==> config.mk <==
export PLATFORM = ihp-sg13g2
export DESIGN_NAME = instr_fetch_flat
export DESIGN_NICKNAME = d
export VERILOG_FILES = /design/src/rtl/instr_fetch_if.sv /design/src/rtl/instr_fetch.sv /design/src/flat_wrapper.sv
export SDC_FILE = /design/constraint.sdc
export NUM_CORES = 1
export LEC_CHECK = 0
export BUFFER_PORTS_ARGS = -buffer_cell sg13g2_buf_2
export CORE_MARGIN = 25
export CORE_UTILIZATION = 50
export CTS_CLUSTER_SIZE = 7
export DETAILED_ROUTE_END_ITERATION = 7
export PLACE_DENSITY_LB_ADDON = 0.1
export SETUP_SLACK_MARGIN = 0.4
export SLEW_MARGIN = 10
export SYNTH_ARGS = -nofsm -noshare
export SYNTH_HDL_FRONTEND = slang
export SYNTH_SLANG_ARGS = --single-unit
==> constraint.sdc <==
create_clock -name clk -period 2.15 [get_ports clk]
set_clock_uncertainty 0.1 [all_clocks]
set_input_delay 0.1075 -clock clk [delete_from_list [all_inputs] [get_ports clk]]
set_output_delay 0.1075 -clock clk [all_outputs]
set_load 0.02 [all_outputs]
==> src/rtl/instr_fetch_if.sv <==
// Instruction-memory request/acknowledge bus between instr_fetch (master) and memory (slave).
interface instr_fetch_if;
    localparam int unsigned AW = 32;
    localparam int unsigned DW = 32;

    logic          req;
    logic [AW-1:0] addr;
    logic          ack;
    logic [DW-1:0] rdata;

    modport master (output req, output addr, input ack, input rdata);
    modport slave  (input req, input addr, output ack, output rdata);
endinterface

==> src/rtl/instr_fetch.sv <==
// Instruction fetch unit: IDLE/REQ/HOLD fetch FSM with JR > jump > branch > sequential next-PC.
// Define IFETCH_PERF_CNT_EN to enable the completed-fetch counter on instr_count.
module instr_fetch #(
    parameter logic [31:0] RESET_PC = 32'h0040_0000
) (
    input  logic          clk,
    input  logic          reset,
    instr_fetch_if.master imem,
    output logic [31:0]   instr,
    output logic          instr_valid,
    output logic [31:0]   pc,
    output logic [31:0]   pc_plus4,
    input  logic          stall,
    input  logic          dobranch,
    input  logic          dojump,
    input  logic [31:0]   jr_target,
    output logic [31:0]   instr_count
);
    localparam int unsigned XLEN = 32;
    localparam logic [XLEN-1:0] RESET_PC_ALIGNED = {RESET_PC[31:2], 2'b00};

    typedef enum logic [1:0] {IDLE, REQ, HOLD} state_t;

    state_t          state;
    logic            is_jr;
    logic [XLEN-1:0] br_offset;
    logic [XLEN-1:0] next_pc;
    logic            unused_jr_low;

    assign imem.addr     = pc;
    assign is_jr         = (instr[31:26] == 6'b000000) && (instr[5:0] == 6'b001000);
    assign br_offset     = XLEN'({{14{instr[15]}}, instr[15:0], 2'b00});
    // jr_target is word-aligned by truncation, so its low bits never matter
    assign unused_jr_low = ^jr_target[1:0];

    // Redirect priority: JR, then absolute jump, then taken branch, else fall through
    always_comb begin
        next_pc = pc_plus4;
        if (is_jr) begin
            next_pc = {jr_target[31:2], 2'b00};
        end else if (dojump) begin
            next_pc = {pc_plus4[31:28], instr[25:0], 2'b00};
        end else if (dobranch) begin
            next_pc = pc_plus4 + br_offset;
        end
    end

    always_ff @(posedge clk or posedge reset) begin
        if (reset) begin
            state       <= IDLE;
            pc          <= RESET_PC_ALIGNED;
            pc_plus4    <= RESET_PC_ALIGNED + 32'd4;
            instr       <= '0;
            instr_valid <= 1'b0;
            imem.req    <= 1'b0;
        end else begin
            case (state)
                IDLE: begin
                    state    <= REQ;
                    imem.req <= 1'b1;
                end
                REQ: begin
                    if (imem.ack) begin
                        instr       <= imem.rdata;
                        state       <= HOLD;
                        imem.req    <= 1'b0;
                        instr_valid <= 1'b1;
                    end
                end
                HOLD: begin
                    if (!stall) begin
                        pc          <= next_pc;
                        pc_plus4    <= next_pc + 32'd4;
                        state       <= REQ;
                        imem.req    <= 1'b1;
                        instr_valid <= 1'b0;
                    end
                end
                default: begin
                    state       <= IDLE;
                    imem.req    <= 1'b0;
                    instr_valid <= 1'b0;
                end
            endcase
        end
    end

`ifdef IFETCH_PERF_CNT_EN
    // Counts every accepted instruction word, wrapping at 2^32
    always_ff @(posedge clk or posedge reset) begin
        if (reset) begin
            instr_count <= '0;
        end else if (state == REQ && imem.ack) begin
            instr_count <= instr_count + 32'd1;
        end
    end
`else
    assign instr_count = '0;
`endif

endmodule

==> src/flat_wrapper.sv <==
// flat-port wrapper written by rule: the top's interface ports become plain ports
module instr_fetch_flat 
#(
    parameter logic [31:0] RESET_PC = 32'h0040_0000
)
  (clk, reset, instr, instr_valid, pc, pc_plus4, stall, dobranch, dojump, jr_target, instr_count, imem_req, imem_addr, imem_ack, imem_rdata);
  instr_fetch_if imem_i ();
  input  logic clk;
  input  logic reset;
  output logic [31:0] instr;
  output logic instr_valid;
  output logic [31:0] pc;
  output logic [31:0] pc_plus4;
  input  logic stall;
  input  logic dobranch;
  input  logic dojump;
  input  logic [31:0] jr_target;
  output logic [31:0] instr_count;
  output wire logic [$bits(imem_i.req)-1:0] imem_req;
  output wire logic [$bits(imem_i.addr)-1:0] imem_addr;
  input wire logic [$bits(imem_i.ack)-1:0] imem_ack;
  input wire logic [$bits(imem_i.rdata)-1:0] imem_rdata;
  assign imem_req = imem_i.req;
  assign imem_addr = imem_i.addr;
  assign imem_i.ack = imem_ack;
  assign imem_i.rdata = imem_rdata;
  instr_fetch #(.RESET_PC(RESET_PC)) u_core (.clk(clk), .reset(reset), .imem(imem_i), .instr(instr), .instr_valid(instr_valid), .pc(pc), .pc_plus4(pc_plus4), .stall(stall), .dobranch(dobranch), .dojump(dojump), .jr_target(jr_target), .instr_count(instr_count));
endmodule
==> flow_metrics.py, run 1 <==
metrics = {
    "worst_setup_path": {
        "crit_path_end_kind": "flip-flop",
        "cp-start-kind": "flip-flop",
        "cpMostUsedCell": "buf_8",
        "rrSetupSlack_ps": -330,
        "worstPathCellList": "nor4_2 > buf_2 > nand4_1 > buf_8 > buf_8 > nand2_2 > buf_8 > nor4_2 > a221oi_1 > nand4_1 > and4_1 > nand4_1 > buf_4 > buf_1 > buf_8 > nor2_2 > xor2_1 > o21ai_1",
        "cpMaxStageDelayCell": "nand4_1",
        "rr_startpoint": "u_core.instr[2]",
        "crit_path_max_incr_delay_ps": 240,
        "worstSetupStartpoint": "u_core.instr[2]",
        "path_delay_family": "simple AND/OR/NAND/NOR gates",
        "path_depth": 18,
        "critPathCapture": "u_core.pc_plus4[19]",
        "crit_arrival_ps": 2550,
        "crit_fanout": 5,
        "crit_required_ps": 2220,
        "reg2reg_depth": 18,
        "worst-path-buf-inv": 7,
        "regToRegEndpoint": "u_core.pc_plus4[19]",
        "critical_path_class": "reg2reg",
    },
    "power": {
        "leakagePower_uw": 0.618,
        "p_per_area_mw_per_mm2": 660,
        "peakVddDrop_mv": 20.6,
        "power_uw": 13800,
    },
    "sta": {
        "fin_ws_ps": -330,
        "setup_viol": 28,
        "drv_fanout": 1,
        "drv_slew": 0,
        "finalHoldViolations": 0,
        "fmax_ghz": 0.403,
        "fin_crit_ps": 2480,
        "maxSlewHeadroom": 0.847,
        "fin_crit_sh": 1.15,
        "whs_ps": 7.45,
        "grt_setup_unrepaired": "true",
        "worst_slew_pin_slew_ps": 383,
    },
    "cells_and_area": {
        "layout-drive-gt1-share": 0.275,
        "final_common_cell": "buf_1",
        "area_growth_pct": 44.7,
        "antenna_cells": 0,
        "layout.nets": 1684,
        "final_cell_mix": "buf_1 (312), buf_2 (276), o21ai_1 (98)",
    },
    "clocking": {
        "cts_buffer_depth": 2,
        "root_buffer": "buf_8",
        "cts_tree": "built",
        "htreeDepth": 4,
        "cts_buffers": 17,
        "cts_num_sinks": 95,
        "cts.reportedPaths.clkPinSlew_ps": 30,
        "clock_latency_ps": 300,
    },
    "yosys": {
        "synthDistinctLibCells": 36,
        "synth_top_flop_cell": "dfrbpq_1",
        "ys.warnings.count": 1,
        "synth_seq_cells": 95,
        "synth_cells": 1069,
        "yosysTopAreaCellShare": 0.322,
        "yosys.area.top_type": "dfrbpq_1",
        "seq_area_frac_synth": 0.322,
        "syn_area_sq_mm": 0.0145,
        "synth.top_cells.by_area": "dfrbpq_1 (32%), mux2_1 (7.2%), buf_1 (6.4%)",
        "syn_avg_cell_area_sq_um": 13.5,
    },
    "floorplan": {
        "nWellTaps": 0,
        "die_area_sq_mm": 0.0484,
        "fp.coreArea_sq_mm": 0.0282,
        "die_h_microns": 220,
        "row_count": 44,
        "io_pins": 232,
        "die_w_microns": 220,
        "initial_core_util": 0.513,
    },
    "drt": {
        "viasPerCell": 6.10,
        "wl_metal3_microns": 20900,
        "vias": 9921,
        "routed_wl_microns": 47200,
        "drcViolationCount": 0,
        "wl_per_cell_microns": 29.0,
        "drtIter0Drc": 767,
        "ant_nets": 0,
        "firstDrtPassIters": 5,
        "wl_metal2_microns": 22600,
        "wl_metal4_microns": 3760,
    },
    "status": {
        "violations": "fanout limit, setup timing",
        "status": "finished with violations",
    },
    "min_path": {
        "min_path_type": "in2reg",
        "hold_start": "jr_target[3]",
    },
    "grt": {
        "grt_max_degree": 17,
        "antenna_found_initial": 0,
        "grt_pass1_wl_microns": 69300,
        "gr-total-overflow": 0,
        "grt_pass1_vias": 9746,
        "grt_usage": 0.126,
    },
    "place": {
        "gp_congestion": 0.605,
        "dp_hpwl_microns": 37200,
        "portBuffers": 191,
    },
    "flow_run": {
        "drv_cap": 0,
    },
}
[through the flow]
stage	TNS [ps]	cell area, sq um	std cells	utilization	setup WS (ps)
after floorplan	-650	15200	1106	-	-148
after global placement	-2030	18100	1485	0.642	-197
after detailed placement	-2970	18100	1485	0.642	-243
after CTS	-2830	20200	1594	0.717	-219
after global routing	-9400	20900	1627	0.742	-489
final	-4980	20900	1627	0.742	-330
[timing repair]
item                                    in CTS  in global routing
hold endpoints to repair                    37                  0
hold buffers                                36                  0
setup buffers                               41                 33
endpoints found under the setup margin      48                 57
gates resized for setup                     79                 69
pin swaps                                   50                 53
[state kept, by name, summed over array words and instances (netlist names)]
signal	flops
u_core.instr	32
u_core.pc_plus4	30
u_core.instr_valid	1
u_core.imem.addr	30
u_core.state	2
[synthesized netlist by cell type (all sizes together) (12+ instances only)]
| master | instances |
|---|---|
| nand4 | 20 |
| nor4 | 35 |
| nand2 | 105 |
| inv | 30 |
| buf | 173 |
| a21o | 24 |
| a221oi | 29 |
| xnor2 | 20 |
| xor2 | 13 |
| o21ai | 98 |
| nor2b | 18 |
| and3 | 16 |
| nor3 | 35 |
| and2 | 22 |
| a21oi | 57 |
| mux2 | 57 |
| nand3 | 50 |
| nor2 | 66 |
| dfrbpq | 95 |
| or2 | 17 |
| nand2b | 28 |
| and4 | 12 |
| a22oi | 17 |
| or3 | 13 |
[per-layer routing]
| metal | vias up | share of wire | global-route usage |
|---|---|---|---|
| Metal1 | 4828 | - | - |
| Metal5 | - | 0.00091 | 0 |
| Metal3 | 534 | 0.44 | 0.202 |
| Metal4 | 4 | 0.080 | 0.00847 |
| Metal2 | 4555 | 0.48 | 0.304 |
[report_power, final]
group	internal, uW	switching [uW]
registers	3570	553
logic	3650	4260
clock network	1190	591
total	8410	5400
[tightest hold or removal path, stage by stage]
cell and delay [ps]:
buf_2 70, nor2_1 60, nor3_1 50, a21oi_2 50, a21oi_2 50
[logic make-up after synthesis]
kind of cell,count (synthesis),share of synthesized area
AND/OR/NAND/NOR,455,0.299
AO/OA/AOI/OAI,225,0.160
buffers and inverters,203,0.114
flip-flops,95,0.322
multiplexers,57,0.0715
XOR/XNOR,33,0.0331
other,1,0.000502
[area by class of cell]
type | instances | area [sq um]
Clock inverter | 1 | 5.44
Timing Repair Buffer | 662 | 6460
Sequential cell | 95 | 4690
Inverter | 30 | 167
Fill cell | 1324 | 7270
Tie cell | 38 | 276
Clock buffer | 31 | 851
Multi-Input combinational cell | 770 | 8460
[worst min-delay path by stage]
| stage | endpoint | slack [ps] | depth (start not counted) |
|---|---|---|---|
| after floorplan | u_core.instr[15] | 100 | 2 |
| after global placement | u_core.instr[16] | 170 | 3 |
| after detailed placement | u_core.instr[16] | 170 | 3 |
| after CTS | u_core.pc_plus4[3] | 3 | 5 |
| after global routing | u_core.pc_plus4[2] | 8 | 4 |
| final | u_core.pc_plus4[3] | 7 | 5 |
No activity file was read; power rests on OpenSTA's default activity.
==> run 2: changes to the inputs <==
RECOVER_POWER = 100   (was unset)
==> run 2 against run 1 <==
Compared with the run above: the flow still finishes with violations (fanout limit, setup timing); via count barely moved; global-route usage did not move; fmax barely moved; wire length fell by 0.16%; sequential power barely moved; design area fell by 1.1%; hold slack barely moved; clock-buffer cell count did not move; critical endpoint unchanged; largest cell class unchanged; largest power group unchanged; highest routed layer unchanged.
==> flow_metrics.py, run 2 (same netlist as run 1, synthesis figures left out) <==
metrics = {
    "worst_setup_path": {
        "crit_arrival_ps": 2550,
        "crit_fanout": 5,
        "worstSetupStartpoint": "u_core.instr[2]",
        "crit_path_end_kind": "flip-flop",
        "critical_path_class": "reg2reg",
        "crit_required_ps": 2220,
        "rr_startpoint": "u_core.instr[2]",
        "cp-start-kind": "flip-flop",
    },
    "clocking": {
        "cts_num_sinks": 95,
        "root_buffer": "buf_8",
        "cts_buffer_depth": 2,
        "htreeDepth": 4,
        "cts_tree": "built",
        "clock_latency_ps": 310,
        "cts.reportedPaths.clkPinSlew_ps": 30,
        "cts_buffers": 17,
    },
    "grt": {
        "grt_pass1_wl_microns": 69300,
        "grt_max_degree": 17,
        "grt_pass1_vias": 9746,
        "antenna_found_initial": 0,
        "gr-total-overflow": 0,
        "grt_usage": 0.126,
    },
    "status": {
        "status": "finished with violations",
        "violations": "fanout limit, setup timing",
    },
    "floorplan": {
        "die_w_microns": 220,
        "die_area_sq_mm": 0.0484,
        "io_pins": 232,
        "nWellTaps": 0,
        "row_count": 44,
        "initial_core_util": 0.513,
        "die_h_microns": 220,
        "fp.coreArea_sq_mm": 0.0282,
    },
    "min_path": {
        "min_path_type": "in2reg",
        "hold_start": "jr_target[3]",
    },
    "sta": {
        "drv_slew": 0,
        "whs_ps": 7.13,
        "setup_viol": 28,
        "fmax_ghz": 0.403,
        "grt_setup_unrepaired": "true",
        "maxSlewHeadroom": 0.846,
        "fin_crit_sh": 1.15,
        "fin_crit_ps": 2480,
        "worst_slew_pin_slew_ps": 385,
        "fin_tns_setup_ps": -5020,
        "drv_fanout": 1,
        "finalHoldViolations": 0,
        "fin_ws_ps": -330,
    },
    "place": {
        "dp_hpwl_microns": 37200,
        "gp_congestion": 0.605,
        "preCtsSetupSlack_ps": -243,
        "portBuffers": 191,
    },
    "cells_and_area": {
        "largest_register": "u_core.instr",
        "final_common_cell": "buf_1",
        "fin_util": 0.734,
        "area_growth_pct": 43.1,
        "fillCellCount": 1391,
        "final_cell_mix": "buf_1 (434), buf_2 (154), o21ai_1 (98)",
        "layout-drive-gt1-share": 0.197,
        "antenna_cells": 0,
        "largest_reg_flops": 32,
        "layout.nets": 1684,
    },
    "power": {
        "p_per_area_mw_per_mm2": 657,
        "leakagePower_uw": 0.614,
        "peakVddDrop_mv": 20.6,
    },
    "drt": {
        "drtIter0Drc": 783,
        "firstDrtPassIters": 5,
        "drcViolationCount": 0,
        "wl_per_cell_microns": 29.0,
        "vias": 9917,
        "ant_nets": 0,
        "viasPerCell": 6.10,
        "routed_wl_microns": 47200,
    },
    "flow_run": {
        "drv_cap": 0,
    },
}
run 2: worst paths after layout:
path	endpoint	slack [ps]	cells past startpoint
setup / recovery	u_core.pc_plus4[19]	-330	18
hold / removal	u_core.pc_plus4[3]	7	5
setup reg to reg	u_core.pc_plus4[19]	-330	18
hold reg to reg	u_core.imem.addr[5]	190	2
max in group asynchronous	u_core.imem.addr[26]	860	5
min in group asynchronous	u_core.instr[31]	520	3
run 2: cell type report:
class,count,area (sq um),area share
clock buffer,31,851,0.0411
clock inverter,1,5.44,0.000263
inverter,30,165,0.00798
multi-input combinational,770,8460,0.409
sequential,95,4690,0.227
tie,38,276,0.0133
timing repair buffer,662,6240,0.302
run 2: per-stage QoR:
| stage | cells | cell area, sq um | total power [uW] |
|---|---|---|---|
| final | 1627 | 20700 | 13600 |
| after global routing | 1627 | 20700 | 14400 |
| after CTS | 1594 | 20200 | 13300 |
| after detailed placement | 1485 | 18100 | 11000 |
| after global placement | 1485 | 18100 | 10900 |
| after floorplan | 1106 | 15200 | 8580 |
run 2: power breakdown:
| group | internal, uW | switching, uW | total [uW] |
|---|---|---|---|
| Combinational | 3450 | 4250 | 7690 |
| Clock | 1190 | 594 | 1780 |
| Sequential | 3560 | 545 | 4110 |
| Total | 8200 | 5380 | 13600 |
run 2: critical path: stages, from the launching register on:
cell	delay, ps
dfrbpq_2	210
nor4_2	210
buf_2	140
nand4_1	170
buf_8	140
buf_8	70
nand2_2	50
buf_8	90
nor4_2	30
a221oi_1	170
nand4_1	230
and4_1	170
nand4_1	60
buf_4	120
buf_1	90
buf_8	80
nor2_2	30
xor2_1	100
o21ai_1	90
run 2: per-layer routing:
layer / global-route usage / up-vias / wire (microns)
Metal2: 0.304 / 4555 / 22400
Metal3: 0.202 / 529 / 21000
Metal4: 0.00847 / 4 / 3770
Metal5: 0 / - / 40
Metal1: - / 4829 / -
run 2: repair_timing:
item | CTS | global route
setup buffers | 41 | 33
resized for setup | 79 | 69
endpoints found under the hold margin | 37 | 0
endpoints found under the setup margin | 48 | 57
pin swaps | 50 | 53
hold buffers | 36 | 0
